File: src/rtl/stat_pkg.sv
// Shared types and sizes for the statistics readout path.
// Counter width here must match the statistics block that produces J/R/I/TotalCycles.
package stat_pkg;

    localparam int STAT_WORDS  = 4;
    localparam int STAT_BYTES  = 16;
    localparam int STAT_WORD_W = 32;
    localparam int STAT_SNAP_W = STAT_WORDS * STAT_WORD_W;
    localparam int STAT_IDX_W  = $clog2(STAT_BYTES);

    typedef enum logic [1:0] {
        IDLE = 2'd0,
        SEND = 2'd1,
        CSUM = 2'd2
    } stat_state_e;

endpackage

File: src/rtl/stat_byte_sel.sv
// Combinational byte picker: byte k of the snapshot is bits 8k+7:8k,
// so packing the words as {TotalCycles, I, R, J} yields J first, LSB first.
module stat_byte_sel
    import stat_pkg::*;
(
    input  logic [STAT_SNAP_W-1:0] snap,
    input  logic [STAT_IDX_W-1:0]  idx,
    output logic [7:0]             sel_byte
);

    logic [7:0] snap_bytes [STAT_BYTES];

    for (genvar gi = 0; gi < STAT_BYTES; gi++) begin : g_byte
        assign snap_bytes[gi] = snap[8*gi +: 8];
    end

    assign sel_byte = snap_bytes[idx];

endmodule

File: src/rtl/stat_readout.sv
// Snapshot-and-stream reader for the instruction statistics counters.
// Define STAT_READOUT_CSUM_EN to append a modulo-256 checksum byte after the 16 data bytes.
module stat_readout
    import stat_pkg::*;
(
    input  logic                   clk,
    input  logic                   rst,
    input  logic                   req,
    input  logic [STAT_WORD_W-1:0] J,
    input  logic [STAT_WORD_W-1:0] R,
    input  logic [STAT_WORD_W-1:0] I,
    input  logic [STAT_WORD_W-1:0] TotalCycles,
    output logic [7:0]             out_data,
    output logic                   out_valid,
    input  logic                   out_ready,
    output logic                   busy,
    output logic                   done
);

    localparam logic [STAT_IDX_W-1:0] LAST_IDX = STAT_IDX_W'(STAT_BYTES - 1);

    stat_state_e            state_q, state_d;
    logic [STAT_SNAP_W-1:0] snap_q, snap_d;
    logic [STAT_IDX_W-1:0]  idx_q, idx_d;
    logic                   done_q, done_d;
    logic [7:0]             sel_byte;
    logic                   hs;
`ifdef STAT_READOUT_CSUM_EN
    logic [7:0]             sum_q, sum_d;
`endif

    stat_byte_sel u_sel (
        .snap     (snap_q),
        .idx      (idx_q),
        .sel_byte (sel_byte)
    );

    assign hs = out_valid && out_ready;

    always_comb begin
        state_d = state_q;
        snap_d  = snap_q;
        idx_d   = idx_q;
        done_d  = 1'b0;
`ifdef STAT_READOUT_CSUM_EN
        sum_d   = sum_q;
`endif
        case (state_q)
            IDLE: begin
                if (req) begin
                    snap_d  = {TotalCycles, I, R, J};
                    idx_d   = '0;
`ifdef STAT_READOUT_CSUM_EN
                    sum_d   = '0;
`endif
                    state_d = SEND;
                end
            end
            SEND: begin
                if (hs) begin
`ifdef STAT_READOUT_CSUM_EN
                    sum_d = sum_q + sel_byte;
`endif
                    if (idx_q == LAST_IDX) begin
                        idx_d = '0;
`ifdef STAT_READOUT_CSUM_EN
                        state_d = CSUM;
`else
                        state_d = IDLE;
                        done_d  = 1'b1;
`endif
                    end else begin
                        idx_d = idx_q + 1'b1;
                    end
                end
            end
`ifdef STAT_READOUT_CSUM_EN
            CSUM: begin
                if (hs) begin
                    state_d = IDLE;
                    done_d  = 1'b1;
                end
            end
`endif
            default: state_d = IDLE;
        endcase
    end

    always_ff @(posedge clk or posedge rst) begin
        if (rst) begin
            state_q <= IDLE;
            snap_q  <= '0;
            idx_q   <= '0;
            done_q  <= 1'b0;
`ifdef STAT_READOUT_CSUM_EN
            sum_q   <= '0;
`endif
        end else begin
            state_q <= state_d;
            snap_q  <= snap_d;
            idx_q   <= idx_d;
            done_q  <= done_d;
`ifdef STAT_READOUT_CSUM_EN
            sum_q   <= sum_d;
`endif
        end
    end

    // Outputs decode straight from the state flop, so reset clears them asynchronously.
    always_comb begin
        out_data = 8'h00;
        if (state_q == SEND) begin
            out_data = sel_byte;
        end
`ifdef STAT_READOUT_CSUM_EN
        else if (state_q == CSUM) begin
            out_data = sum_q;
        end
`endif
    end

    assign out_valid = (state_q != IDLE);
    assign busy      = (state_q != IDLE);
    assign done      = done_q;

endmodule
File: config.mk
export PLATFORM = ihp-sg13g2
export DESIGN_NAME = stat_readout
export DESIGN_NICKNAME = d
export VERILOG_FILES = /design/src/rtl/stat_pkg.sv /design/src/rtl/stat_byte_sel.sv /design/src/rtl/stat_readout.sv
export SDC_FILE = /design/constraint.sdc
export NUM_CORES = 1
export LEC_CHECK = 0
export CAP_MARGIN = 40
export CORE_AREA = 18 18 172 175
export CTS_BUF_LIST = sg13g2_buf_8
export CTS_CLUSTER_DIAMETER = 100
export DETAILED_ROUTE_END_ITERATION = 10
export DIE_AREA = 0 0 190 193
export DONT_BUFFER_PORTS = 1
export GPL_TIMING_DRIVEN = 0
export PLACE_DENSITY = 0.68
export SYNTH_ARGS = -nofsm -noshare
export SYNTH_HDL_FRONTEND = slang
export SYNTH_SLANG_ARGS = --single-unit
File: constraint.sdc
create_clock -name clk -period 4.85 [get_ports clk]
set_clock_uncertainty 0.15 [all_clocks]
set_input_delay 0.485 -clock clk [delete_from_list [all_inputs] [get_ports clk]]
set_output_delay 0.485 -clock clk [all_outputs]
set_load 0.1 [all_outputs]
File: ihp-sg13g2_excerpts/config.mk
# From ihp-sg13g2/config.mk (excerpt)
# A value set with ?= is a default, which the design's own settings replace.
export DONT_USE_CELLS += \
sg13g2_lgcp_1 \
sg13g2_sighold \
sg13g2_slgcp_1 \
sg13g2_dfrbp_2
export IO_PLACER_V ?= Metal2
export IO_PLACER_H ?= Metal3
export CORE_MARGIN ?= 17.5
export PLACE_DENSITY ?= 0.65
export MIN_ROUTING_LAYER    ?= Metal2
export MAX_ROUTING_LAYER    ?= Metal5
File: ihp-sg13g2_excerpts/tech.lef
# From ihp-sg13g2/lef/sg13g2_tech.lef (excerpt)
LAYER Metal2
  TYPE ROUTING ;
  DIRECTION VERTICAL ;
  PITCH 0.48 ;
  WIDTH 0.20 ;
END Metal2
LAYER Metal3
  TYPE ROUTING ;
  DIRECTION HORIZONTAL ;
  PITCH 0.42 ;
  WIDTH 0.20 ;
END Metal3
LAYER Metal4
  TYPE ROUTING ;
  DIRECTION VERTICAL ;
  PITCH 0.48 ;
  WIDTH 0.20 ;
END Metal4
LAYER Metal5
  TYPE ROUTING ;
  DIRECTION HORIZONTAL ;
  PITCH 0.42 ;
  WIDTH 0.20 ;
END Metal5
# From ihp-sg13g2/lef/sg13g2_stdcell.lef (excerpt)
SITE CoreSite
  CLASS CORE ;
  SIZE 0.48 BY 3.78 ;
END CoreSite
File: ihp-sg13g2_excerpts/setRC.tcl
# From ihp-sg13g2/setRC.tcl (excerpt)
# kohm/um and pF/um, for estimates until the routed wires are extracted.
set_layer_rc -layer Metal2 -resistance 2.53519E-03 -capacitance 1.69121E-04
set_layer_rc -layer Metal3 -resistance 1.54329E-03 -capacitance 1.82832E-04
set_layer_rc -layer Metal4 -resistance 6.31424E-04 -capacitance 1.66454E-04
set_layer_rc -layer Metal5 -resistance 6.84051E-04 -capacitance 8.57431E-05
set_wire_rc -signal -resistance 2.07259E-03 -capacitance 1.73072E-04
set_wire_rc -clock -resistance 2.48603E-03 -capacitance 1.44812E-04
File: ihp-sg13g2_excerpts/cells.lib
/* An excerpt, not the whole library; the values are those that the flow read. It holds, for a
   selection of cell families, the type with the most total area after synthesis of run 1. It also
   covers part of the worst setup path after layout of run 1. Delay tables are given for some arcs
   of that path. The other tables are samples, cut to their first index points. Everything else is
   left out. */
/* ihp-sg13g2/lib/sg13g2_stdcell_typ_1p20V_25C.lib */
library (sg13g2_stdcell_typ_1p20V_25C) {
  delay_model : table_lookup;
  capacitive_load_unit (1,pf);
  leakage_power_unit : "1pW";
  time_unit : "1ns";
  voltage_unit : "1V";
  nom_temperature : 25;
  nom_voltage : 1.2;
  operating_conditions (sg13g2_stdcell_typ_1p20V_25C) {
    process : 1;
    temperature : 25;
    voltage : 1.2;
  }
  lu_table_template (TIMING_DELAY_7x7ds1) {
    variable_1 : input_net_transition;
    variable_2 : total_output_net_capacitance;
  }
  power_lut_template (passive_POWER_7x1ds1) {
    variable_1 : input_transition_time;
  }
  cell (sg13g2_a21oi_1) {
    area : 9.072;
    pin (Y) {
      direction : "output";
      function : "!((A1*A2)+B1)";
      timing () {
        related_pin : "A2";
        timing_sense : negative_unate;
        timing_type : combinational;
        cell_fall (TIMING_DELAY_7x7ds1) {
          index_1 ("0.0186, 0.0966, 0.174, 0.3294, 0.6408, 1.263, 2.5074");
          index_2 ("0.001, 0.0234, 0.039, 0.0648, 0.108, 0.18, 0.3");
          values ( \
            "0.0437264, 0.138243, 0.202253, 0.307777, 0.484323, 0.777835, 1.26719", \
            "0.0725252, 0.175583, 0.240124, 0.345771, 0.522307, 0.816419, 1.30523", \
            "0.0914559, 0.207923, 0.275062, 0.381905, 0.558629, 0.85247, 1.34211", \
            "0.117786, 0.261257, 0.336195, 0.449849, 0.629933, 0.924408, 1.41415", \
            "0.153592, 0.344823, 0.436272, 0.566693, 0.762833, 1.06775, 1.55973", \
            "0.200996, 0.46861, 0.587389, 0.752247, 0.983912, 1.32493, 1.84301", \
            "0.265774, 0.637842, 0.805929, 1.027, 1.32473, 1.73945, 2.33171" \
          );
        }
      }
    }
    pin (A1) {
      direction : "input";
      capacitance : 0.00301392;
    }
    pin (A2) {
      direction : "input";
      capacitance : 0.00304949;
    }
    pin (B1) {
      direction : "input";
      capacitance : 0.00287829;
    }
  }
  cell (sg13g2_buf_1) {
    area : 7.2576;
    pin (X) {
      direction : "output";
      function : "A";
      timing () {
        related_pin : "A";
        timing_sense : positive_unate;
        timing_type : combinational;
        cell_rise (TIMING_DELAY_7x7ds1) {
          index_1 ("0.0186, 0.0966, 0.174, 0.3294, 0.6408, 1.263, 2.5074");
          index_2 ("0.001, 0.0234, 0.039, 0.0648, 0.108, 0.18, 0.3");
          values ( \
            "0.0497009, 0.115315, 0.158891, 0.230819, 0.350969, 0.551218, 0.884669", \
            "0.0829743, 0.149228, 0.192875, 0.26469, 0.385024, 0.585176, 0.91895", \
            "0.103788, 0.170779, 0.214343, 0.286279, 0.406452, 0.606907, 0.940268", \
            "0.132908, 0.202704, 0.246186, 0.317797, 0.437829, 0.63809, 0.971759", \
            "0.172056, 0.249008, 0.292117, 0.363637, 0.483223, 0.683356, 1.01661", \
            "0.224761, 0.315172, 0.358203, 0.429152, 0.5489, 0.747993, 1.08054", \
            "0.295565, 0.406667, 0.45348, 0.525325, 0.64542, 0.845755, 1.1786" \
          );
        }
      }
    }
    pin (A) {
      direction : "input";
      capacitance : 0.00226339;
    }
  }
  cell (sg13g2_buf_8) {
    area : 23.5872;
    cell_leakage_power : 692.69;
    pin (X) {
      direction : "output";
      function : "A";
    }
    pin (A) {
      direction : "input";
      capacitance : 0.00856578;
    }
  }
  cell (sg13g2_dfrbpq_1) {
    area : 48.9888;
    cell_leakage_power : 510.516;
    pin (Q) {
      direction : "output";
      function : "IQ";
    }
    pin (CLK) {
      direction : "input";
      capacitance : 0.00276968;
      internal_power () {
        rise_power (passive_POWER_7x1ds1) {
          index_1 ("0.0186, 0.0966");
          values ( \
            "0.0110468, 0.0106605" \
          );
        }
      }
    }
    pin (D) {
      direction : "input";
      capacitance : 0.00141962;
    }
    pin (RESET_B) {
      direction : "input";
      capacitance : 0.00508666;
    }
    ff (IQ,IQN) {
      clear : "RESET_B'";
      clocked_on : "CLK";
      next_state : "D";
    }
  }
  cell (sg13g2_mux2_1) {
    area : 18.144;
    cell_leakage_power : 246.339;
    pin (X) {
      direction : "output";
      function : "(!S*A0)+(S*A1)";
    }
    pin (A0) {
      direction : "input";
      capacitance : 0.00278055;
    }
    pin (A1) {
      direction : "input";
      capacitance : 0.00288461;
    }
    pin (S) {
      direction : "input";
      capacitance : 0.00505031;
    }
  }
  cell (sg13g2_o21ai_1) {
    area : 9.072;
    pin (Y) {
      direction : "output";
      function : "!((A1+A2)*B1)";
      timing () {
        related_pin : "A2";
        timing_sense : negative_unate;
        timing_type : combinational;
        cell_rise (TIMING_DELAY_7x7ds1) {
          index_1 ("0.0186, 0.0966, 0.174, 0.3294, 0.6408, 1.263, 2.5074");
          index_2 ("0.001, 0.0234, 0.039, 0.0648, 0.108, 0.18, 0.3");
          values ( \
            "0.0584838, 0.216364, 0.323736, 0.501108, 0.797254, 1.29094, 2.11355", \
            "0.0878974, 0.251992, 0.359716, 0.537206, 0.834034, 1.32767, 2.1505", \
            "0.108542, 0.286795, 0.394957, 0.572486, 0.869307, 1.3633, 2.186", \
            "0.138326, 0.351492, 0.466028, 0.646014, 0.942668, 1.43697, 2.25916", \
            "0.182284, 0.454787, 0.590403, 0.787454, 1.09313, 1.58775, 2.4096", \
            "0.246029, 0.602823, 0.773941, 1.01491, 1.36082, 1.8818, 2.7062", \
            "0.341258, 0.812032, 1.03885, 1.34698, 1.78162, 2.39048, 3.28783" \
          );
        }
      }
    }
    pin (A1) {
      direction : "input";
      capacitance : 0.00337155;
    }
    pin (A2) {
      direction : "input";
      capacitance : 0.0033406;
    }
    pin (B1) {
      direction : "input";
      capacitance : 0.00320963;
    }
  }
}
Word level (Yosys, flattened, before mapping) --
Index checks and enable logic that the tools add are counted.
Word-level totals: flip-flop bits (word level) 135, input port bits 132, output and inout bits 11, word-level logic and storage cells 34
Operators by class: $add $sub $neg 1, $lt $le $gt $ge 1, equality and inequality tests 5, mux-type cells 15, bitwise logic cells 1, reductions and logical operators 7
Operators with widths (number):
- 8-bit binary-select mux with 4-bit select | 1
- 8-bit 2-to-1 mux | 3
- 4-bit 2-to-1 mux | 3
- 4-bit case mux with 2 select lines | 1
- 2-bit 2-to-1 mux | 3
- 2-bit inequality test (second input constant) | 3
- 3-bit AND reduction | 2
- 5-bit >= comparator (second input constant) | 1
- 4-bit inverter with 5-bit output | 1
- 4-bit by 1-bit adder with 4-bit output (second input constant) | 1
- 4-bit == test (second input constant) | 1
- 2-bit case mux with 2 select lines | 1
- 2-bit nonzero test | 2
- 1-bit 2-to-1 mux | 3
- 2-bit by 1-bit == test with 1-bit output (second input constant) | 1
- 2-bit zero test | 1
- 2-bit AND reduction | 1
- 1-bit logical AND | 1

Logic depth before layout (Yosys ltp) --
Gate-level depths: netlist of run 1.
depth in word-level cells 5, depth in mapped cells 7, depth with buffers taken out 4

Cells and area by module --
Synthesis of run 1 repeated with hierarchy kept, for this count alone.
Unflattened totals: cells, all modules 378, area, all modules 11255.9 µm²
By module, submodules not included:
- stat_readout | instances 1, cells each 309, area an instance 9525.6 µm², seq. area each 6564.5 µm²
- stat_byte_sel | instances 1, cells each 69, area an instance 1730.3 µm², seq. area each 0.0 µm²

Least setup slack after synthesis of run 1 --
OpenSTA, ideal clock, no wires.
path kind reg-to-output, from register state_q[0], to output port out_data[0], arrival 1.602 ns, required time 4.215 ns, setup slack 2.613 ns, stages on the path, launching flop included 5, path buffers 2, path through dfrbpq_1 > buf_8 > nand2b_1 > buf_1 > o21ai_1
On the way: word-level cells in the longest chain between the ends 2
Ends and longest elaborated chain:
- from (decl) | line stat_readout.sv:22 | stat_state_e state_q, state_d;
- from (signal assigned) | line stat_readout.sv:99 | state_q <= state_d;
- 2-bit by 1-bit == test with 1-bit output | line stat_readout.sv:112 | if (state_q == SEND) begin
- 8-bit 2-to-1 mux | line stat_readout.sv:112
- to (decl) | line stat_readout.sv:13 | output logic [7:0] out_data,
No other way between the ends.

Worst setup path after layout of run 1 --
from register idx_q[0], to output port out_data[5]
On the way: word-level cells in the longest chain between the ends 5
Ends and longest elaborated chain:
- from (decl) | line stat_readout.sv:24 | logic [STAT_IDX_W-1:0] idx_q, idx_d;
- from (signal assigned) | line stat_readout.sv:101 | idx_q <= idx_d;
- 4-bit inverter with 5-bit output (not written as such) | line stat_byte_sel.sv:17 | assign sel_byte = snap_bytes[idx];
- 8-bit binary-select mux with 4-bit select | line stat_byte_sel.sv:17
- 8-bit 2-to-1 mux (not written as such) (2 in a row) | line stat_byte_sel.sv:17
- 8-bit 2-to-1 mux | line stat_readout.sv:112
No other way between the ends. The select of a mux whose other input is x is not followed.

Use of the excerpt's cells after synthesis of run 1 --
Instances and area:
- dfrbpq_1 | number 134, area of all instances 6564.5 µm²
- mux2_1 | number 144, area of all instances 2612.7 µm²
- buf_8 | number 20, area of all instances 471.7 µm²
- o21ai_1 | number 24, area of all instances 217.7 µm²
- a21oi_1 | number 8, area of all instances 72.6 µm²
- buf_1 | number 2, area of all instances 14.5 µm²
- other types (19) | number 102, area of all instances 1730.9 µm²
- all cells | number 434, area of all instances 11684.7 µm²

Cell delays on the worst setup path of the routed design of run 1 --
With extracted wires. A load is pins plus wire; the timer also models wire resistance, so a delay can differ from the table's value at that load.
Launch: path kind reg-to-output, launch clock arrival 0.3023 ns
Arcs:
- dfrbpq_1 | arc CLK -> Q, edge in and out rise -> rise, wire delay to the input 0.0000 ns, input transition 0.0258 ns, fanout 1, load capacitance 0.0121 pF, arc delay 0.1920 ns
- buf_8 | arc A -> X, edge in and out rise -> rise, wire delay to the input 0.0002 ns, input transition 0.0580 ns, fanout 3, load capacitance 0.0460 pF, arc delay 0.0926 ns
- buf_16 | arc A -> X, edge in and out rise -> rise, wire delay to the input 0.0002 ns, input transition 0.0364 ns, fanout 3, load capacitance 0.0390 pF, arc delay 0.0718 ns
- buf_1 | arc A -> X, edge in and out rise -> rise, wire delay to the input 0.0002 ns, input transition 0.0240 ns, fanout 8, load capacitance 0.1168 pF, arc delay 0.3769 ns
- buf_16 | arc A -> X, edge in and out rise -> rise, wire delay to the input 0.0013 ns, input transition 0.4759 ns, fanout 3, load capacitance 0.0224 pF, arc delay 0.1814 ns
- buf_1 | arc A -> X, edge in and out rise -> rise, wire delay to the input 0.0002 ns, input transition 0.0402 ns, fanout 8, load capacitance 0.0710 pF, arc delay 0.2564 ns
- mux4_1 | arc S0 -> X, edge in and out rise -> rise, wire delay to the input 0.0020 ns, input transition 0.2924 ns, fanout 1, load capacitance 0.0086 pF, arc delay 0.2496 ns
- a21oi_1 | arc A2 -> Y, edge in and out rise -> fall, wire delay to the input 0.0002 ns, input transition 0.0609 ns, fanout 1, load capacitance 0.0059 pF, arc delay 0.0809 ns
- o21ai_1 | arc A2 -> Y, edge in and out fall -> rise, wire delay to the input 0.0001 ns, input transition 0.0960 ns, fanout 1, load capacitance 0.1112 pF, arc delay 0.8526 ns
End of the path: arrival 2.6653 ns, required time 4.2150 ns, setup slack 1.5497 ns

==> results of run 1 <==
## cells by family after synthesis
logic type | share of synthesized area, %
mux | 29.2
buf+inv | 6.88
simple gates | 5.03
compound gates | 2.70
flops | 56.2
## cells in the mapped netlist
cell type	n	share of area [%]
dfrbpq_1	134	56
a21oi_1	8	0.62
nor2_1	22	1.4
buf_16	5	1.9
mux4_1	21	6.8
nand2_1	5	0.31
nand2b_2	1	0.12
or2_1	1	0.078
buf_2	1	0.078
buf_4	4	0.50
nor3_1	1	0.078
a21o_1	2	0.22
or4_1	6	0.75
inv_2	1	0.062
buf_1	2	0.12
o21ai_1	24	1.9
nand2b_1	15	1.2
and2_1	4	0.31
nand2_2	1	0.093
nor2b_1	3	0.23
buf_8	20	4.0
nand4_1	4	0.37
mux2_1	144	22
inv_1	3	0.14
nand3_1	2	0.16
## power breakdown
part	switching, uW	total, uW	internal, uW
registers	182	2390	2210
clock network	364	1110	741
logic	687	1370	684
total	1230	4870	3640
## path summary, 6_finish.rpt
check                                          to  slack (ns)  cells past startpoint
setup / recovery                      out_data[5]        1.55                      8
hold / removal               idx_q[3]$_DFFE_PP0P_        0.15                      2
setup reg to reg           snap_q[67]$_DFFE_PP0P_        2.59                      9
hold reg to reg              idx_q[3]$_DFFE_PP0P_        0.15                      2
max in group asynchronous  snap_q[22]$_DFFE_PP0P_        3.47                      5
min in group asynchronous   snap_q[9]$_DFFE_PP0P_        0.43                      2
## registers in the layout, indices dropped and copies added (netlist names)
signal,count
snap_q,128
idx_q,4
done,1
state_q,1
## cell type report
type                    count  area, sq um  area share (%)
multi-input cells         264         4320            32.6
flip-flops and latches    134         6560            49.6
clock buffers              49         1160            8.73
plain buffers              32          780            5.89
repair buffers             51          370            2.79
inverters                   4         23.6           0.178
clock inverters             6         32.7           0.247
## critical path, delay by kind of cell, from the launching register on
kind,cells,cell delay [ns]
AOI/OAI and AO/OA,2,0.93
DFF,1,0.19
muxes,1,0.25
buffers and inverters,5,0.98
## per-stage QoR
stage | util, % | hold slack (ns) | worst slack, ns | power [uW]
2_1_floorplan | - | 0.125 | 1.72 | 3480
3_3_place_gp | 49.1 | 0.138 | 0.985 | 3720
3_5_place_dp | 50.6 | 0.150 | 1.89 | 3770
4_1_cts | 55.6 | 0.131 | 1.54 | 4880
5_1_grt | 55.6 | 0.128 | 1.44 | 5050
6_report | 55.6 | 0.147 | 1.55 | 4870
## routing by layer
metal | track usage (%) | up-vias | routed length (um)
Metal1 | - | 1925 | -
Metal2 | 23.1 | 1865 | 13000
Metal3 | 15.2 | 91 | 11700
Metal4 | 0.460 | 4 | 702
Metal5 | 0 | - | 23
==> flow_summary_export.csv, run 1 <==
group,metric,value,unit
min_path,hp-class,"reg -> reg",
clock_tree,clock-sinks,134,
placement,placedCellCount,485,
finish,antenna_cells,0,
placement,dpl.hpwl,20000,um
worst_setup_path,start_kind,"register",
sta,timing.slew.headroom,55.9,%
placement,io_buffers,0,
global_routing,grt_pass1_wl,36100,um
worst_setup_path,critPathKind,"reg -> out",
sta,drv_slew,0,
placement,gp_congestion,0.528,
sta,tns,0,ns
routing,drt-pass1-iter-count,4,
finish,final_common_cell,"mux2_1",
pwr,ir_drop,7.69,mV
worst_setup_path,rr_startpoint,"state_q[0]$_DFFE_PP0P_",
min_path,min_from,"idx_q[3]$_DFFE_PP0P_",
global_routing,grt.total_usage,9.45,%
finish,instances_no_fill,540,
sta,clock.fmax,0.303,GHz
worst_setup_path,arrival,2.67,ns
yosys,synth_cell_type_count,25,
sta,period_needed,3.30,ns
worst_setup_path,critPathMaxStageDelay,0.85,ns
finish,final_area,13200,sq um
floorplan,coreArea,23800,sq um
routing,drcViolationCount,0,
clock_tree,cts_tree,"built",
clock_tree,cts_resized,0,
floorplan,dieArea,36700,sq um
placement,dpl_cell_area,12100,sq um
yosys,synth-seq-cells,134,
routing,first_iter_violations,276,
floorplan,placementRows,41,
pwr,leakage,0.779,uW
sta,hold_violations,0,
sta,tightest_slew,1.10,ns
clock_tree,clockBufferDepth,3,
worst_setup_path,path_cells,"buf_8, buf_16, buf_1, buf_16, buf_1, mux4_1, a21oi_1, o21ai_1",
global_routing,grt_max_degree,17,
floorplan,tap_cells,0,
clock_tree,path_clk_slew,0.03,ns
clock_tree,cts_buffers,49,
yosys,synth_area,11700,sq um
floorplan,die_y,193,um
sta,setup_viol,0,
yosys,ys_warn_count,1,
routing,vias,3885,
clock_tree,ctsHoldBuffers,0,
worst_setup_path,end_kind,"output port",
floorplan,initial_core_util,49.1,%
worst_setup_path,worstPathRequired,4.22,ns
yosys,avgSynthCellArea,26.9,sq um
finish,drive_gt1_share,15.2,%
clock_tree,insertion_delay,0.30,ns
status,violations,"fanout limit",
routing,ant_nets,0,
finish,final_cell_mix,"mux2_1 (144), dfrbpq_1 (134), buf_8 (69)",
clock_tree,cts_htree_levels,5,
global_routing,grt_pass1_vias,4293,
pwr,powerDensity,368,nW/um^2
job,cap_violations,0,
global_routing,antenna_found_initial,0,
sta,rsz0062_at_grt,"no",
finish,fin_nets,668,
yosys,syn-instance-count,434,
clock_tree,root_buffer,"buf_8",
status,status,"finished, violations left",
sta,drv_fanout,1,
routing,via_per_inst,7.19,
finish,syn2layout_area_growth,13.3,%
floorplan,fp.dieW,190,um
finish,fillers,1166,
worst_setup_path,critPathSlowestCell,"o21ai_1",
global_routing,gr-total-overflow,0,
floorplan,io_pins,143,
yosys,syn-num-nets,566,
yosys,ys_seq_area_share,56.2,%
routing,post_drt_wl_per_cell,47.0,um
worst_setup_path,cp-startpoint,"idx_q[0]$_DFFE_PP0P_",
sta,fin_crit_sh,68.0,%
routing,routed_wl,25400,um
worst_setup_path,crit_fanout,8,
clock_tree,cts_setup_buffers,0,
No activity file was read; power rests on OpenSTA's default activity.
==> run 2, diff against run 1 <==
- ABC_AREA: unset -> 1
- CORE_AREA: 18 18 172 175 -> 18 18 174 177
- DIE_AREA: 0 0 190 193 -> 0 0 192 195
- PLACE_DENSITY: 0.68 -> 0.7
- clock period: 4.85 -> 2.7 ns (I/O delays scaled with it)
==> run 2 against run 1 <==
Net effect: the run still ends with fanout limit unresolved; power rose by 100%; die area grew 2.1%; clock-buffer cell count did not move; sequential power is 82% higher; sequential share of layout area down 7.9 points; hold slack got worse by 0.0063 ns; cell count is 67% higher; synthesized cell count up 50%; register-to-register slack worse by 1.9 ns; core utilization is 9.7 points higher.
==> flow_summary_export.csv, run 2 <==
group,metric,value,unit
yosys,synth_cell_type_count,26,
finish,final_cell_mix,"dfrbpq_1 (134), dlygate4sd3_1 (130), mux2_1 (94)",
global_routing,grt.total_usage,11.3,%
worst_setup_path,worstPathRequired,2.28,ns
global_routing,grt_max_degree,17,
clock_tree,clockBufferDepth,3,
min_path,hp-class,"in -> reg",
finish,fin_nets,1032,
job,cap_violations,0,
yosys,synth_flop_cell,"dfrbpq_1",
routing,drt-pass1-iter-count,5,
routing,routed_wl,31200,um
yosys,yosysTopAreaCellShare,55.1,%
yosys,synth_largest_area_cell,"dfrbpq_1",
yosys,syn-num-nets,784,
routing,vias,5801,
floorplan,initial_core_util,49.4,%
sta,tightest_slew,0.511,ns
floorplan,dieArea,37400,sq um
clock_tree,insertion_delay,0.31,ns
pwr,leakage,0.670,uW
clock_tree,root_buffer,"buf_8",
sta,setup_viol,0,
floorplan,fp.dieW,192,um
yosys,syn-instance-count,652,
yosys,synth_area,11900,sq um
yosys,synthTopCellsByCount,"dfrbpq_1 (134), mux2_1 (94), nand3_1 (75)",
sta,drv_slew,0,
sta,period_needed,2.52,ns
worst_setup_path,crit_fanout,8,
pwr,powerDensity,623,nW/um^2
pwr,ir_drop,14.0,mV
status,violations,"fanout limit",
yosys,ys_top_cells_by_area,"dfrbpq_1 (55%), mux2_1 (14%), nand3_1 (5.7%)",
finish,final_area,15800,sq um
sta,hold_violations,0,
floorplan,coreArea,24100,sq um
yosys,ys_warn_count,1,
placement,dpl.hpwl,23500,um
worst_setup_path,critPathKind,"reg -> out",
status,status,"finished, violations left",
placement,io_buffers,0,
routing,via_per_inst,6.42,
finish,syn2layout_area_growth,32.3,%
clock_tree,cts_setup_buffers,0,
floorplan,tap_cells,0,
finish,antenna_cells,0,
clock_tree,cts_buffers,49,
sta,drv_fanout,1,
placement,placedCellCount,719,
yosys,ys_seq_area_share,55.1,%
routing,post_drt_wl_per_cell,34.6,um
routing,ant_nets,0,
global_routing,antenna_found_initial,0,
clock_tree,cts_tree,"built",
finish,top_regs,"snap_q (128), idx_q (4)",
sta,rsz0062_at_grt,"no",
global_routing,grt_pass1_vias,6076,
sta,clock.fmax,0.397,GHz
yosys,synth_most_common_cell,"dfrbpq_1",
sta,timing.slew.headroom,79.6,%
finish,drive_gt1_share,12.1,%
clock_tree,cts_htree_levels,5,
clock_tree,clock-sinks,134,
sta,fin_crit_sh,93.4,%
finish,final_common_cell,"dfrbpq_1",
finish,instances_no_fill,904,
routing,first_iter_violations,381,
finish,largest_register_ffs,128,
placement,gp_congestion,0.528,
clock_tree,path_clk_slew,0.03,ns
yosys,avgSynthCellArea,18.3,sq um
floorplan,placementRows,41,
global_routing,grt_pass1_wl,46600,um
worst_setup_path,end_kind,"output port",
yosys,synth-seq-cells,134,
placement,dpl_cell_area,12400,sq um
floorplan,io_pins,143,
worst_setup_path,start_kind,"register",
global_routing,gr-total-overflow,0,
floorplan,die_y,195,um
finish,regMostFlops,"snap_q",
routing,drcViolationCount,0,
worst_setup_path,arrival,2.10,ns
==> run 2: cell count changes in the layout (fill, tap and decap cells not counted), sizes merged, moves of 47 or more <==
cell,change
a21oi,+57
nand3,+73
nor2,+47
mux2,-50
dlygate4sd3,+130
nand2,+69
==> run 2: area by class of cell <==
type	count	area, sq um
fill	1108	8350
clock buffer	49	1160
buffer	44	526
timing repair buffer	197	2610
sequential	134	6560
clock inverter	6	32.7
inverter	43	270
multi-input combinational	431	4590
==> run 2: worst max-delay path, stage by stage, from the launching register on <==
cell	delay, ns
dfrbpq_1	0.18
buf_8	0.08
buf_8	0.07
buf_2	0.15
buf_8	0.12
buf_1	0.21
buf_8	0.14
buf_2	0.15
o21ai_1	0.10
nand2_1	0.05
nand3_1	0.13
a21oi_2	0.40
==> run 2: worst paths after layout <==
kind | cells after the start | slack (ns) | from | endpoint
worst max-delay path | 11 | 0.18 | idx_q[0]$_DFFE_PP0P_ | out_data[2]
worst max register to register | 8 | 0.72 | state_q[0]$_DFFE_PP0P_ | snap_q[46]$_DFFE_PP0P_
max in group asynchronous | 5 | 1.40 | rst | snap_q[74]$_DFFE_PP0P_
min in group asynchronous | 3 | 0.35 | rst | snap_q[76]$_DFFE_PP0P_
worst min register to register | 2 | 0.14 | snap_q[33]$_DFFE_PP0P_ | snap_q[33]$_DFFE_PP0P_
worst min-delay path | 4 | 0.14 | req | idx_q[1]$_DFFE_PP0P_
==> run 2: logic make-up after synthesis <==
group	count (synthesis)	synth area share [%]
compound gates	79	6.08
buf+inv	87	6.67
flops	134	55.1
mux	94	14.3
simple gates	258	17.8
==> run 2: where the power goes <==
group	internal [uW]	total, uW	switching, uW
clock	1330	2000	671
sequential	4010	4350	344
combinational	1370	3460	2090
total	6710	9820	3110
==> run 2: metal layers <==
metal / wire [um] / vias to the layer above / track usage [%]
Metal5: 29 / - / 0
Metal4: 1600 / 4 / 0.616
Metal3: 13200 / 218 / 17.1
Metal2: 16400 / 2775 / 28.6
Metal1: - / 2804 / -
==> run 2: through the flow <==
stage	setup slack, ns	power, uW	TNS [ns]	util, %	hold slack (ns)
5_1_grt	0.0255	10200	0	65.4	0.123
3_3_place_gp	0.511	7350	0	49.4	0.130
6_report	0.179	9820	0	65.4	0.141
4_1_cts	0.0245	9740	0	65.3	0.126
2_1_floorplan	0.901	6690	0	-	0.117
3_5_place_dp	-0.0178	7580	-0.0178	51.4	0.136
==> run 2: timing repair <==
action                                  CTS  global route
hold buffers                            130             0
gates resized for setup                   8             2
endpoints found under the setup margin    8             7
pin swaps                                 1             1
hold endpoints to repair                131             0
==> run 3, diff against run 2 <==
- ABC_AREA: 1 -> unset
- CORE_AREA: 18 18 174 177 -> 18 18 170 173
- DIE_AREA: 0 0 192 195 -> 0 0 188 191
- SYNTH_HIERARCHICAL: unset -> 1
==> run 3 against run 2 <==
Net effect: the run still ends with fanout limit unresolved; highest routed layer is now Metal4; critical path type unchanged; core utilization down 0.45 points; sequential share of layout area rose by 2.4 points; power down 6.5%; routed wire length shrank 17%.
==> flow_summary_export.csv, run 3 <==
group,metric,value,unit
status,status,"finished, violations left",
status,violations,"fanout limit",
yosys,synth_cell_type_count,24,
clock_tree,cts_buffers,49,
worst_setup_path,worstPathRequired,2.28,ns
finish,regMostFlops,"snap_q",
worst_setup_path,critPathSlowestCell,"buf_1",
finish,final_cell_mix,"dfrbpq_1 (134), dlygate4sd3_1 (130), mux2_1 (128)",
placement,dpl.hpwl,18500,um
finish,syn2layout_area_growth,32.3,%
finish,final_area,14900,sq um
global_routing,gr-total-overflow,0,
global_routing,busiest_layer,"Metal2",
floorplan,io_pins,143,
worst_setup_path,critPathKind,"reg -> out",
worst_setup_path,critPathMaxStageDelay,0.38,ns
finish,largest_register_ffs,128,
placement,placedCellCount,422,
worst_setup_path,cp-startpoint,"idx_q[2]$_DFFE_PP0P_",
finish,fin_nets,735,
pwr,ir_drop,6.76,mV
yosys,ys_seq_area_share,58.3,%
sta,rsz0062_at_grt,"no",
clock_tree,insertion_delay,0.31,ns
sta,hold_violations,0,
yosys,yosysTopAreaCellShare,58.3,%
floorplan,coreArea,22900,sq um
global_routing,grt_use_metal2,23.5,%
worst_setup_path,crit_fanout,8,
worst_setup_path,end_kind,"output port",
yosys,ys_top_cells_by_area,"dfrbpq_1 (58%), mux2_1 (21%), mux4_1 (11%)",
routing,wl_metal4,410,um
global_routing,metal4_usage,0.201,%
finish,fillers,944,
sta,clock.fmax,0.393,GHz
clock_tree,cts_htree_levels,5,
yosys,avgSynthCellArea,29.8,sq um
finish,top_regs,"snap_q (128), idx_q (4)",
finish,fin_util,64.9,%
routing,wl_metal3,11500,um
routing,routed_wl,25900,um
finish,instances_no_fill,607,
sta,tns,0,ns
worst_setup_path,arrival,2.12,ns
worst_setup_path,r2r_cells,6,
pwr,finalPower,9190,uW
clock_tree,ctsHoldBuffers,101,
clock_tree,clockBufferDepth,3,
routing,metal2Wirelength,14000,um
worst_setup_path,start_kind,"register",
yosys,synth_area,11300,sq um
yosys,synth_most_common_cell,"dfrbpq_1",
min_path,hold_end,"idx_q[2]$_DFFE_PP0P_",
worst_setup_path,crit-reg2reg-capture,"snap_q[113]$_DFFE_PP0P_",
finish,antenna_cells,0,
placement,gp_congestion,0.543,
floorplan,die_y,191,um
pwr,powerDensity,617,nW/um^2
yosys,syn-instance-count,378,
sta,timing.slew.headroom,80.3,%
global_routing,antenna_found_initial,0,
finish,final_common_cell,"dfrbpq_1",
clock_tree,path_clk_slew,0.02,ns
yosys,syn-num-nets,510,
routing,drcViolationCount,0,
pwr,leakage,0.668,uW
global_routing,grt_pass1_vias,4484,
yosys,synth_largest_area_cell,"dfrbpq_1",
global_routing,grtUsagemetal3,15.5,%
sta,drv_slew,0,
floorplan,placementRows,40,
sta,setup_viol,0,
yosys,ys_warn_count,4,
placement,dpl_cell_area,11600,sq um
yosys,synth-seq-cells,134,
finish,drive_gt1_share,12.7,%
global_routing,grt_max_degree,17,
routing,post_drt_wl_per_cell,42.7,um
sta,tightest_slew,0.493,ns
yosys,synth_flop_cell,"dfrbpq_1",
clock_tree,cts_setup_buffers,0,
routing,drt-pass1-iter-count,4,
floorplan,initial_core_util,49.1,%
clock_tree,root_buffer,"buf_8",
min_path,min_from,"out_ready",
worst_setup_path,path_cells,"buf_16, buf_16, buf_1, mux4_1, a22oi_1, nand2_1, and2_1",
routing,ant_nets,0,
routing,vias,4054,
placement,io_buffers,0,
sta,period_needed,2.54,ns
clock_tree,clock-sinks,134,
global_routing,grt_pass1_wl,36900,um
floorplan,tap_cells,0,
floorplan,dieArea,35900,sq um
yosys,synthTopCellsByCount,"dfrbpq_1 (134), mux2_1 (128), mux4_1 (32)",
job,cap_violations,0,
sta,fin_crit_sh,94.2,%
floorplan,fp.dieW,188,um
sta,drv_fanout,1,
min_path,hp-class,"in -> reg",
global_routing,grt.total_usage,9.55,%
min_path,holdPathStages,3,
clock_tree,cts_tree,"built",
worst_setup_path,r2r_slack,0.69,ns
clock_tree,cts_resized,0,
routing,first_iter_violations,137,
routing,via_per_inst,6.68,
worst_setup_path,rr_startpoint,"state_q[0]$_DFFE_PP0P_",
worst_setup_path,path_common_cell,"buf_16",
run 3: worst max-delay path by stage:
stage,to,slack (ns),cells past startpoint
2_1_floorplan,done$_DFF_PP0_,0.90,1
3_3_place_gp,snap_q[126]$_DFFE_PP0P_,0.50,1
3_5_place_dp,out_data[4],0.47,7
4_1_cts,out_data[4],0.14,7
5_1_grt,out_data[4],0.03,7
6_report,out_data[4],0.16,7
run 3: kinds of logic after synthesis:
family	synth area share, %
AO/OA/AOI/OAI	1.86
XOR/XNOR	0.516
buffers and inverters	5.48
flip-flops	58.3
multiplexers	31.5
AND/OR/NAND/NOR	2.35
run 3: per-stage QoR:
| step | hold WS [ns] | setup slack, ns |
|---|---|---|
| detailed placement | 0.159 | 0.472 |
| finish | 0.0471 | 0.158 |
| CTS | -0.0601 | 0.140 |
| global route | 0.0528 | 0.0316 |
| floorplan | 0.149 | 0.901 |
| global placement | 0.158 | 0.505 |
run 3: metal layers:
layer / up-vias / part of all wire, %
Metal1: 2027 / -
Metal2: 1973 / 54
Metal3: 54 / 44
Metal4: 0 / 1.6
Metal5: - / 0
run 3: final cells by class:
cell class,count,area [sq um],area share [%]
buffer,25,588,3.95
clock buffer,49,1160,7.76
clock inverter,6,32.7,0.219
inverter,4,30.8,0.207
multi-input combinational,215,4080,27.4
sequential,134,6560,44.1
timing repair buffer,174,2440,16.4
run 3: worst max-delay path: cells and delay by family, from the launching register on:
family / cells / cell delay [ns]
AOI/OAI and AO/OA: 1 / 0.17
and+or+nand+nor: 2 / 0.41
DFF: 1 / 0.27
muxes: 1 / 0.37
buffers and inverters: 3 / 0.58
run 3: report_power, final:
group          switching, uW  internal, uW  total [uW]
logic                   1390          1460        2840
clock network            653          1330        1980
registers                374          3980        4360
total                   2410          6770        9190
